[config.mk]
export PLATFORM = asap7
export DESIGN_NAME = tile_accumulator
export DESIGN_NICKNAME = d
export VERILOG_FILES = /design/src/rtl/tile_accumulator.sv
export SDC_FILE = /design/constraint.sdc
export NUM_CORES = 1
export LEC_CHECK = 0
export BUFFER_PORTS_ARGS = -buffer_cell BUFx2_ASAP7_75t_R
export CORE_ASPECT_RATIO = 1.1
export CORE_MARGIN = 1
export CORE_UTILIZATION = 45
export CORNER = BC
export CTS_CLUSTER_DIAMETER = 40
export CTS_CLUSTER_SIZE = 28
export DETAILED_ROUTE_END_ITERATION = 10
export HOLD_SLACK_MARGIN = 8.0
export PLACE_DENSITY = 0.6
export RECOVER_POWER = 25
export SKIP_LAST_GASP = 1
export SLEW_MARGIN = 0
export SYNTH_ARGS = -nofsm -noshare
export SYNTH_HDL_FRONTEND = slang
export SYNTH_SLANG_ARGS = --single-unit
export TNS_END_PERCENT = 10
[constraint.sdc]
# times in ps, capacitances in fF
create_clock -name clk -period 740 [get_ports clk]
set_clock_uncertainty 5 [all_clocks]
set_input_delay 0 -clock clk [delete_from_list [all_inputs] [get_ports clk]]
set_output_delay 0 -clock clk [all_outputs]
set_load 1 [all_outputs]
[src/rtl/tile_accumulator.sv]
// Accumulates NUM_TILES signed partial sums plus a bias, then requantizes the sum
// (round-half-up shift, optional ReLU, saturation) and offers one activation on a valid/ready port.
`ifndef DATA_WIDTH
`define DATA_WIDTH 8
`endif
`ifndef ACC_WIDTH
`define ACC_WIDTH 20
`endif

module tile_accumulator #(
    parameter int DATA_WIDTH  = `DATA_WIDTH,
    parameter int ACC_WIDTH   = `ACC_WIDTH,
    parameter int NUM_TILES   = 4,
    parameter int SUM_WIDTH   = ACC_WIDTH + $clog2(NUM_TILES) + 1,
    parameter int SHIFT_WIDTH = $clog2(SUM_WIDTH)
) (
    input  logic                          clk,
    input  logic                          rst_n,
    input  logic                          dp_valid,
    output logic                          dp_ready,
    input  logic signed [ACC_WIDTH-1:0]   dp,
    input  logic signed [ACC_WIDTH-1:0]   bias,
    input  logic        [SHIFT_WIDTH-1:0] shift,
    input  logic                          relu_en,
    output logic                          out_valid,
    input  logic                          out_ready,
    output logic signed [DATA_WIDTH-1:0]  out,
    output logic                          out_sat,
    output logic                          busy
);

    localparam int CNT_W = $clog2(NUM_TILES + 1);
    localparam int RW    = SUM_WIDTH + 1;
    localparam logic signed [RW-1:0] OUT_MAX = RW'((2 ** (DATA_WIDTH - 1)) - 1);
    localparam logic signed [RW-1:0] OUT_MIN = -RW'(2 ** (DATA_WIDTH - 1));

    typedef enum logic [1:0] {
        IDLE    = 2'd0,
        ACCUM   = 2'd1,
        REQUANT = 2'd2,
        OUTPUT  = 2'd3
    } state_t;

    state_t                        state_q, state_d;
    logic signed [SUM_WIDTH-1:0]   acc_q, acc_d;
    logic        [CNT_W-1:0]       cnt_q, cnt_d;
    logic        [SHIFT_WIDTH-1:0] shift_q, shift_d;
    logic                          relu_q, relu_d;
    logic signed [DATA_WIDTH-1:0]  out_q, out_d;
    logic                          out_sat_q, out_sat_d;
    logic                          out_valid_q, out_valid_d;

    logic signed [SUM_WIDTH-1:0]   dp_ext, bias_ext;
    logic signed [RW-1:0]          acc_ext, half, rounded, rectified, clamped;
    logic                          clamp_hit;

    assign dp_ext   = {{(SUM_WIDTH - ACC_WIDTH){dp[ACC_WIDTH-1]}}, dp};
    assign bias_ext = {{(SUM_WIDTH - ACC_WIDTH){bias[ACC_WIDTH-1]}}, bias};

    // Requantization: one extra bit of headroom so adding the rounding half can never wrap.
    always_comb begin
        acc_ext = {acc_q[SUM_WIDTH-1], acc_q};
        half    = '0;
        if (shift_q != '0) begin
            half = RW'(1) << (shift_q - SHIFT_WIDTH'(1));
        end
        rounded   = (acc_ext + half) >>> shift_q;
        rectified = (relu_q && rounded < 0) ? '0 : rounded;
        clamped   = rectified;
        clamp_hit = 1'b0;
        if (rectified > OUT_MAX) begin
            clamped   = OUT_MAX;
            clamp_hit = 1'b1;
        end else if (rectified < OUT_MIN) begin
            clamped   = OUT_MIN;
            clamp_hit = 1'b1;
        end
    end

    always_comb begin
        state_d     = state_q;
        acc_d       = acc_q;
        cnt_d       = cnt_q;
        shift_d     = shift_q;
        relu_d      = relu_q;
        out_d       = out_q;
        out_sat_d   = out_sat_q;
        out_valid_d = out_valid_q;
        case (state_q)
            IDLE: begin
                if (dp_valid) begin
                    acc_d   = bias_ext + dp_ext;
                    shift_d = shift;
                    relu_d  = relu_en;
                    cnt_d   = CNT_W'(1);
                    state_d = (NUM_TILES == 1) ? REQUANT : ACCUM;
                end
            end
            ACCUM: begin
                if (dp_valid) begin
                    acc_d = acc_q + dp_ext;
                    cnt_d = cnt_q + CNT_W'(1);
                    if (cnt_q == CNT_W'(NUM_TILES - 1)) begin
                        state_d = REQUANT;
                    end
                end
            end
            REQUANT: begin
                out_d       = clamped[DATA_WIDTH-1:0];
                out_sat_d   = clamp_hit;
                out_valid_d = 1'b1;
                state_d     = OUTPUT;
            end
            OUTPUT: begin
                if (out_ready) begin
                    out_valid_d = 1'b0;
                    state_d     = IDLE;
                end
            end
            default: state_d = IDLE;
        endcase
    end

    always_ff @(posedge clk or negedge rst_n) begin
        if (!rst_n) begin
            state_q     <= IDLE;
            acc_q       <= '0;
            cnt_q       <= '0;
            shift_q     <= '0;
            relu_q      <= 1'b0;
            out_q       <= '0;
            out_sat_q   <= 1'b0;
            out_valid_q <= 1'b0;
        end else begin
            state_q     <= state_d;
            acc_q       <= acc_d;
            cnt_q       <= cnt_d;
            shift_q     <= shift_d;
            relu_q      <= relu_d;
            out_q       <= out_d;
            out_sat_q   <= out_sat_d;
            out_valid_q <= out_valid_d;
        end
    end

    // Beats are taken only while gathering a group; REQUANT/OUTPUT stall the producer.
    assign dp_ready  = (state_q == IDLE) || (state_q == ACCUM);
    assign busy      = (state_q != IDLE);
    assign out       = out_q;
    assign out_sat   = out_sat_q;
    assign out_valid = out_valid_q;

endmodule

==> impl_metrics.json, run 1 <==
{
  "start_kind": "flip-flop",
  "period_minus_slack_ps": 612.4,
  "path_cells": "BUFx3 -> NOR2x1 -> AND3x1 -> OA31x2 -> AO33x2 -> AO32x1 -> AND3x1 -> OR3x1 -> AO221x1 -> OR4x1 -> OA21x2 -> AOI221x1 -> AND5x1 -> OA211x2 -> OA211x2 -> AO22x2",
  "drt-total-wl_um": 3718,
  "path_clk_slew_ps": 22,
  "initial_utilization_pct": 45.49,
  "tns_ps": 0,
  "relSlewSlack_pct": 35.88,
  "hold_class": "in -> async",
  "synth_largest_area_cell": "DFFASRHQNx1",
  "fp-row-count": 67,
  "r2r_end": "out[6]",
  "seq_area_frac_synth_pct": 12.31,
  "drv_cap": 0,
  "hold_viol": 0,
  "cp.depth": 16,
  "worstReg2RegStart": "shift_q[0]",
  "gp_congestion": 0.6195,
  "synthesis.area_sq_um": 135.5,
  "cp.buffers_inverters": 1,
  "ff2ff_setup_slack_ps": 128,
  "m3WireLength_um": 1982,
  "finalMaxSlewViolations": 0,
  "drt_pass1_iterations": 5,
  "finalCritPeriodShare_pct": 82.76,
  "fill_cells": 1683,
  "drtIter0Drc": 365,
  "htreeDepth": 2,
  "cts.sinks": 44,
  "drtAntennaViolNets": 0,
  "drcViolationCount": 0,
  "n_antenna_cell": 0,
  "async_flop_share_pct": 100.0,
  "post_cts_resized": 0,
  "cp.required_ps": 769,
  "grt_use_total_pct": 11.67,
  "grt_pass1_vias": 10720,
  "final_nets": 1352,
  "coreArea_sq_um": 297.9,
  "ys_seq_elements": 44,
  "viasPerCell": 8.437,
  "die_w_um": 18.55,
  "cts_tree": "built",
  "ys_types": 51,
  "port_buffers": 61,
  "yosysWarnings": 1,
  "grt_pass1_wl_um": 5637,
  "die_h_um": 20.20,
  "syn2layout_area_growth_pct": 8.456,
  "dpl.hpwl_um": 2753,
  "power_density_mw_per_mm2": 13640,
  "fmax_mhz": 1633,
  "synthCells": 1172,
  "status": "finished, final reports clean",
  "numCtsBuffers": 5,
  "power_leakage_uw": 0.09284,
  "worst_r2r_path_depth": 16,
  "drive_gt1_share_pct": 42.28,
  "worst_pin_slew_ps": 205.2,
  "synth_area_leaders": "DFFASRHQNx1 12%, XNOR2x2 8.8%, AO21x1 6.8%",
  "grt_max_degree": 63,
  "insertion_delay_ps": 48,
  "cts-root-buf": "BUFx4",
  "grt.overflow.total": 0,
  "arrival_ps": 642,
  "end_kind": "flip-flop",
  "wl_per_cell_um": 2.600,
  "clockBufferDepth": 2,
  "fin_area_sq_um": 147.0,
  "irDropWorstVdd_uv": 4377,
  "cp_slowest_cell": "NOR2x1",
  "rsz0062_at_grt": "false",
  "fp.dieArea_sq_um": 374.6,
  "avgSynthCellArea_sq_um": 0.1156,
  "postPlaceCellArea_sq_um": 138.9,
  "synth_top_cell_area_share_pct": 12.31,
  "vias": 12070,
  "cp_max_fo": 62,
  "wl_m4_um": 297,
  "ys.flop_type": "DFFASRHQNx1",
  "path_class": "reg -> reg",
  "num_io_pins": 62,
  "critPathMaxStageDelay_ps": 81,
  "wl_m2_um": 1333,
  "finalSetupViolations": 0,
  "cpLargestDelayFamily": "compound AO/OA/AOI/OAI gates"
}
layout make-up:
type	instances	area [sq um]	area share (%)
Clock buffer	6	0.6853	0.4662
Clock inverter	2	0.1750	0.1190
Inverter	81	3.630	2.470
Multi-Input combinational cell	951	107.6	73.22
Sequential cell	44	16.68	11.35
Tap cell	134	3.907	2.658
Tie cell	44	1.925	1.309
Timing Repair Buffer	168	12.36	8.412
cell usage after synthesis (5+ instances only):
master,n
AND2x2,60
AND3x1,76
AND4x1,28
AND5x1,6
AO21x1,106
AO221x1,20
AO22x1,6
AO22x2,6
AO31x2,12
AO32x1,23
AOI211x1,9
AOI21x1,27
AOI221x1,5
AOI22x1,7
BUFx2,76
BUFx3,13
BUFx6f,6
DFFASRHQNx1,44
FAx1,7
INVx1,77
MAJx2,33
NAND2x1,67
NAND3x1,7
NOR2x1,32
NOR3x1,8
OA211x2,46
OA21x2,54
OA22x2,7
OA31x2,13
OAI21x1,29
OAI22x1,5
OR2x2,34
OR3x1,77
OR4x1,27
OR5x1,9
XNOR2x2,74
XOR2x2,10
kinds of logic (layout without fill, tap and decap cells):
family | Yosys count | in the layout | synth area share, %
buffers and inverters | 176 | 257 | 8.252
adders and majority gates | 40 | 40 | 4.250
and+or+nand+nor | 438 | 438 | 30.17
DFF | 44 | 44 | 12.31
AOI/OAI and AO/OA | 387 | 387 | 34.79
other | 1 | 44 | 0.03228
xor gates and xnor gates | 86 | 86 | 10.20
metrics by stage:
| step | utilization (%) | hold WS [ps] | worst slack (ps) | std cells | total power [uW] |
|---|---|---|---|---|---|
| detailed placement | 46.62 | 10.18 | 161.2 | 1323 | 1878 |
| global placement | 46.62 | 10.04 | 167.6 | 1323 | 1874 |
| finish | 49.33 | 7.080 | 127.6 | 1430 | 2005 |
| floorplan | - | -21.90 | 160.9 | 1215 | 1729 |
| CTS | 49.33 | 8.005 | 158.1 | 1430 | 1983 |
| global route | 49.33 | 9.047 | 125.8 | 1430 | 2062 |
report_power, final:
group	switching, uW	internal, uW
clock network	36.4	24.3
registers	94.7	158
logic	885	807
total	1020	989
worst register-to-register path, delay by kind of cell, from the launching register on:
family          cells  stage delay (ps)
compound gates      9              233
buf+inv             1               53
flops               1               48
simple gates        6              262
routing by layer:
layer | vias up | track usage, % | share of wire (%)
M7 | - | 0 | 0
M6 | 0 | 0 | 0
M5 | 0 | 2.485 | 2.8
M4 | 87 | 1.793 | 8.0
M3 | 775 | 26.27 | 53
M2 | 6698 | 25.35 | 36
M1 | 4505 | - | -
state kept, by name, summed over array words and instances (netlist names):
| name | count |
|---|---|
| state_q | 2 |
| acc_q | 23 |
| out | 8 |
| out_sat | 1 |
| cnt_q | 3 |
| out_valid | 1 |
| relu_q | 1 |
| shift_q | 5 |
layout by cell type, fill, tap and decap left out, types with 6 or more instances in the layout:
cell,n
MAJx2,33
AOI211x1,9
NOR2x1,32
FAx1,7
OA22x2,7
AO21x1,106
AND5x1,6
INVx1,77
AO31x2,12
OR3x1,77
DFFASRHQNx1,44
OA211x2,46
OR5x1,9
AOI21x1,27
BUFx3,8
NOR3x1,8
NAND2x1,67
OR2x2,34
AO22x2,6
NAND3x1,7
XNOR2x2,74
AO32x1,23
BUFx2,160
OR4x1,27
AND2x2,60
OAI21x1,29
OA31x2,13
AOI22x1,7
AND3x1,76
TIEHIx1,44
AO22x1,6
OA21x2,54
AND4x1,28
AO221x1,20
XOR2x2,10
worst max-delay path by stage:
| stage | endpoint | from |
|---|---|---|
| CTS | out[6] | shift_q[0] |
| detailed placement | out[6] | shift_q[0] |
| global placement | out[6] | shift_q[0] |
| finish | out[6] | shift_q[0] |
| global route | out[6] | shift_q[0] |
| floorplan | out[6] | shift_q[0] |
repair_timing:
item                                    in CTS  in global routing
hold buffers                                99                  0
setup buffers                                0                  0
hold endpoints to repair                    76                  0
endpoints found under the setup margin       0                  0
No activity file was read; power rests on OpenSTA's default activity.
==> inputs of run 2 (changes only) <==
Settings changed: PLACE_DENSITY 0.6 to 0.62.
Clock period 740 ps to 550 ps, I/O delays scaled along.
==> impl_metrics.json, run 2 (synthesis results as in run 1) <==
{
  "status": "finished, final reports clean",
  "arrival_ps": 556,
  "placed_cells": 1341,
  "place_ws_ps": 36.44,
  "wl_m4_um": 282,
  "fp.dieArea_sq_um": 374.6,
  "num_io_pins": 62,
  "critPathMaxStageDelay_ps": 60,
  "fp-row-count": 67,
  "stdcell_count": 1441,
  "largest_reg_flops": 23,
  "drtAntennaViolNets": 0,
  "viasPerCell": 8.312,
  "final_common_cell": "BUFx2",
  "postPlaceCellArea_sq_um": 141.0,
  "n_antenna_cell": 0,
  "grt_pass1_vias": 10640,
  "fmax_mhz": 1930,
  "clockBufferDepth": 2,
  "tns_ps": 0,
  "fill_cells": 1665,
  "drv_cap": 0,
  "crit_path_frequent_cell": "AND3x1",
  "postCtsSetupBuffers": 0,
  "die_h_um": 20.20,
  "switchingPower_uw": 1352,
  "gp_congestion": 0.6014,
  "path_clk_slew_ps": 21,
  "relSlewSlack_pct": 37.58,
  "dpl.hpwl_um": 2670,
  "drt-total-wl_um": 3531,
  "finalCritPeriodShare_pct": 94.22,
  "worst_pin_slew_ps": 199.7,
  "cts_tree": "built",
  "initial_utilization_pct": 45.49,
  "port_buffers": 61,
  "drive_gt1_share_pct": 42.85,
  "cts.sinks": 44,
  "die_w_um": 18.55,
  "hold_class": "in -> async",
  "pwr-share-seq_pct": 11.3,
  "finalSetupViolations": 0,
  "cp.required_ps": 588,
  "final_cell_mix": "154 x BUFx2, 106 x AO21x1, 77 x OR3x1, 77 x INVx1, 75 x AND3x1",
  "irDropWorstVdd_uv": 6145,
  "path_class": "reg -> reg",
  "pwr-share-comb_pct": 85.8,
  "finalMaxSlewViolations": 0,
  "wl_m2_um": 1286,
  "largest-register": "acc_q",
  "m3WireLength_um": 1862,
  "grt_pass1_wl_um": 5436,
  "drt_pass1_iterations": 4,
  "final_nets": 1364,
  "coreArea_sq_um": 297.9,
  "syn2layout_area_growth_pct": 9.661,
  "fin_area_sq_um": 148.6,
  "end_kind": "flip-flop",
  "drtIter0Drc": 330,
  "swShare_pct": 49.92,
  "p_clk_share_pct": 2.9,
  "numCtsBuffers": 5,
  "cp_slowest_cell": "DFFASRHQNx1",
  "setup_slack_ps": 31.77,
  "rsz0062_at_grt": "false",
  "period_minus_slack_ps": 518.2,
  "path_cells": "AND2x2 -> AND3x1 -> FAx1 -> INVx1 -> AND3x1 -> OA31x2 -> AO33x2 -> AO32x1 -> AND3x2 -> OR2x2 -> XNOR2x2 -> AOI221x1 -> OA221x2 -> OR4x1 -> OA211x2 -> OR3x2 -> AO22x2",
  "cts-root-buf": "BUFx4",
  "htreeDepth": 2,
  "final_util_pct": 49.88,
  "cp_max_fo": 8,
  "insertion_delay_ps": 46,
  "power_density_mw_per_mm2": 18230,
  "wl_per_cell_um": 2.450,
  "grt_max_degree": 62,
  "hold_viol": 0,
  "power_leakage_uw": 0.09451,
  "seqCellArea_sq_um": 16.68,
  "drcViolationCount": 0,
  "grt.overflow.total": 0,
  "multiInputGateArea_sq_um": 107.7,
  "vias": 11980,
  "p_int_uw": 1357,
  "grt_use_total_pct": 11.12,
  "start_kind": "flip-flop"
}
## run 2: worst paths after layout
| kind | depth (start not counted) | end | from | slack (ps) |
|---|---|---|---|---|
| max in group asynchronous | 5 | out[1] | rst_n | 473 |
| worst max register to register | 17 | out[4] | shift_q[1] | 32 |
| worst min-delay path | 5 | acc_q[20] | rst_n | 8 |
| worst max-delay path | 17 | out[4] | shift_q[1] | 32 |
| worst min register to register | 1 | cnt_q[2] | cnt_q[2] | 36 |
| min in group clk | 5 | acc_q[4] | bias[4] | 10 |
## run 2: metrics by stage
stage          hold slack (ps)  total power, uW
4_1_cts                  8.886             2690
6_report                 8.168             2709
3_5_place_dp             9.930             2558
2_1_floorplan           -21.90             2336
5_1_grt                  9.021             2796
3_3_place_gp             10.14             2552
## run 2: area by class of cell
class / count / share of cell area (%)
tie cells: 44 / 1.295
clock inverters: 1 / 0.05886
repair buffers: 180 / 9.359
clock buffers: 6 / 0.5003
multi-input cells: 951 / 72.49
flip-flops and latches: 44 / 11.22
inverters: 81 / 2.443
well taps: 134 / 2.629
## run 2: critical path: cells and delay by family, from the launching register on
| kind | cells | cell delay [ps] |
|---|---|---|
| and+or+nand+nor | 7 | 170 |
| xor gates and xnor gates | 1 | 20 |
| adders and majority gates | 1 | 24 |
| buffers and inverters | 1 | 12 |
| DFF | 1 | 60 |
| AOI/OAI and AO/OA | 7 | 219 |
## run 2: what timing repair did
item                      in CTS  in global routing
hold endpoints to repair      74                  0
gates resized for setup        0                  0
hold buffers                  93                  0
## run 2: routing by layer
layer	track usage, %	part of all wire, %	up-vias
M5	2.539	2.8	0
M3	24.42	53	691
M4	1.262	8.0	80
M2	25.18	36	6679
M6	0	0	0
M1	-	-	4527
M7	0	0	-
## run 2: power groups by stage
stage               combinational [uW]  clock (uW)  sequential (uW)
detailed placement                2250           0              309
finish                            2320        78.9              306
global route                      2400        83.2              311
floorplan                         2080           0              257
global placement                  2240           0              308
CTS                               2300        80.6              305
==> inputs of run 3 (changes only) <==
Settings changed: BUFFER_PORTS_ARGS -buffer_cell BUFx2_ASAP7_75t_R to default, CORE_ASPECT_RATIO 1.1 to 1.75, DONT_BUFFER_PORTS from default to 1, PLACE_DENSITY 0.62 to 0.6.
==> impl_metrics.json, run 3 (synthesis results as in run 1) <==
{
  "n_antenna_cell": 0,
  "dpl.hpwl_um": 3022,
  "cp.required_ps": 571,
  "path_cells": "INVx2 -> AND2x2 -> FAx1 -> INVx1 -> FAx1 -> INVx1 -> FAx1 -> INVx1 -> MAJx2 -> AO221x1 -> OA211x2 -> OA21x2 -> OR5x1 -> AND3x2 -> OA21x2 -> OR3x1 -> OA21x2 -> MAJx2 -> MAJx2 -> AO32x1 -> BUFx2 -> OR3x1 -> NAND3x1 -> BUFx2",
  "numCtsBuffers": 5,
  "grt_use_total_pct": 12.21,
  "status": "finished, final reports clean",
  "worst_r2r_path_depth": 24,
  "hold_viol": 0,
  "largest_reg_flops": 23,
  "cpLargestDelayFamily": "compound AO/OA/AOI/OAI gates",
  "grt_max_degree": 45,
  "cts-root-buf": "BUFx8",
  "stdcell_count": 1464,
  "critPathMaxStageDelay_ps": 51,
  "fp.dieArea_sq_um": 377.3,
  "cp_slowest_cell": "DFFASRHQNx1",
  "worst_pin_slew_ps": 193.3,
  "drive_gt1_share_pct": 42.52,
  "fp-row-count": 84,
  "hold_class": "in -> async",
  "drtIter0Drc": 246,
  "die_h_um": 24.96,
  "power_leakage_uw": 0.09482,
  "num_io_pins": 62,
  "syn2layout_area_growth_pct": 10.16,
  "finalSetupViolations": 0,
  "clockBufferDepth": 2,
  "power_density_mw_per_mm2": 18890,
  "rsz0062_at_grt": "false",
  "irDropWorstVdd_uv": 4294,
  "drv_cap": 0,
  "path_clk_slew_ps": 17,
  "cts_tree": "built",
  "tns_ps": 0,
  "final_nets": 1352,
  "r2r_end": "acc_q[22]",
  "htreeDepth": 2,
  "grt.overflow.total": 0,
  "placed_cells": 1321,
  "vias": 11990,
  "drtAntennaViolNets": 0,
  "wl_per_cell_um": 2.645,
  "coreArea_sq_um": 296.4,
  "drt-total-wl_um": 3872,
  "relSlewSlack_pct": 39.61,
  "period_minus_slack_ps": 531.9,
  "cp_max_fo": 4,
  "finalMaxSlewViolations": 0,
  "die_w_um": 15.12,
  "holdWs_ps": 6.297,
  "cts.sinks": 44,
  "end_kind": "flip-flop",
  "drt_pass1_iterations": 6,
  "grt_pass1_wl_um": 5750,
  "port_buffers": 0,
  "worstReg2RegStart": "acc_q[0]",
  "fmax_mhz": 1880,
  "drcViolationCount": 0,
  "initial_utilization_pct": 45.73,
  "largest-register": "acc_q",
  "start_kind": "flip-flop",
  "insertion_delay_ps": 41,
  "cp.buffers_inverters": 6,
  "ff2ff_setup_slack_ps": 18,
  "final_cell_mix": "133 x BUFx2, 106 x AO21x1, 77 x OR3x1, 76 x INVx1",
  "finalCritPeriodShare_pct": 96.72,
  "grt_pass1_vias": 10990,
  "fill_cells": 1708,
  "gp_congestion": 0.6048,
  "final_common_cell": "BUFx2",
  "path_class": "reg -> reg",
  "arrival_ps": 553,
  "viasPerCell": 8.191
}
run 3: worst max path at each step:
stage / startpoint / end / depth (start not counted)
2_1_floorplan: shift_q[0] / out[6] / 24
3_3_place_gp: acc_q[0] / acc_q[22] / 22
3_5_place_dp: acc_q[0] / acc_q[22] / 22
4_1_cts: acc_q[0] / acc_q[22] / 24
5_1_grt: acc_q[0] / acc_q[22] / 24
6_report: acc_q[0] / acc_q[22] / 24
run 3: area by class of cell:
cell class	instances	area [sq um]	area share, %
tap	168	4.899	3.282
sequential	44	16.68	11.17
clock inverter	2	0.1750	0.1172
tie	44	1.925	1.289
inverter	81	3.645	2.442
clock buffer	6	1.050	0.7032
timing repair buffer	168	13.17	8.819
multi-input combinational	951	107.7	72.17
run 3: stage by stage:
step / instance area (sq um) / power [uW] / setup slack (ps) / utilization [%]
final: 149.3 / 2820 / 18.06 / 50.37
after global routing: 149.3 / 2905 / 1.631 / 50.37
after CTS: 149.1 / 2792 / 7.670 / 50.30
after detailed placement: 138.2 / 2557 / 35.59 / 46.62
after global placement: 138.2 / 2549 / 39.04 / 46.62
after floorplan: 137.8 / 2336 / 1.536 / -
run 3: per-layer routing:
layer / vias to the layer above / routed length [um] / track usage (%)
M7: - / 0 / 0
M6: 0 / 0 / 0
M5: 0 / 224 / 5.139
M4: 107 / 238 / 1.523
M3: 663 / 2260 / 30.42
M2: 6720 / 1148 / 20.98
M1: 4502 / - / -
run 3: worst reg2reg max path, stage delays in order, from the launching register on:
cell,delay [ps]
DFFASRHQNx1,51
INVx2,12
AND2x2,18
FAx1,15
INVx1,13
FAx1,17
INVx1,16
FAx1,25
INVx1,12
MAJx2,25
AO221x1,28
OA211x2,31
OA21x2,19
OR5x1,32
AND3x2,17
OA21x2,16
OR3x1,19
OA21x2,16
MAJx2,23
MAJx2,21
AO32x1,21
BUFx2,15
OR3x1,23
NAND3x1,12
BUFx2,16
run 3: report_power, final:
part	internal, uW	total (uW)	leakage (uW)	switching [uW]
registers	213	302	0.00518	88.7
logic	1160	2420	0.0886	1260
clock network	51.8	100	0.00104	48.5
run 3: what timing repair did:
item	in CTS	in global routing
endpoints found under the setup margin	0	1
endpoints found under the hold margin	78	0
hold buffers	133	0
setup buffers	0	2
gates resized for setup	0	2
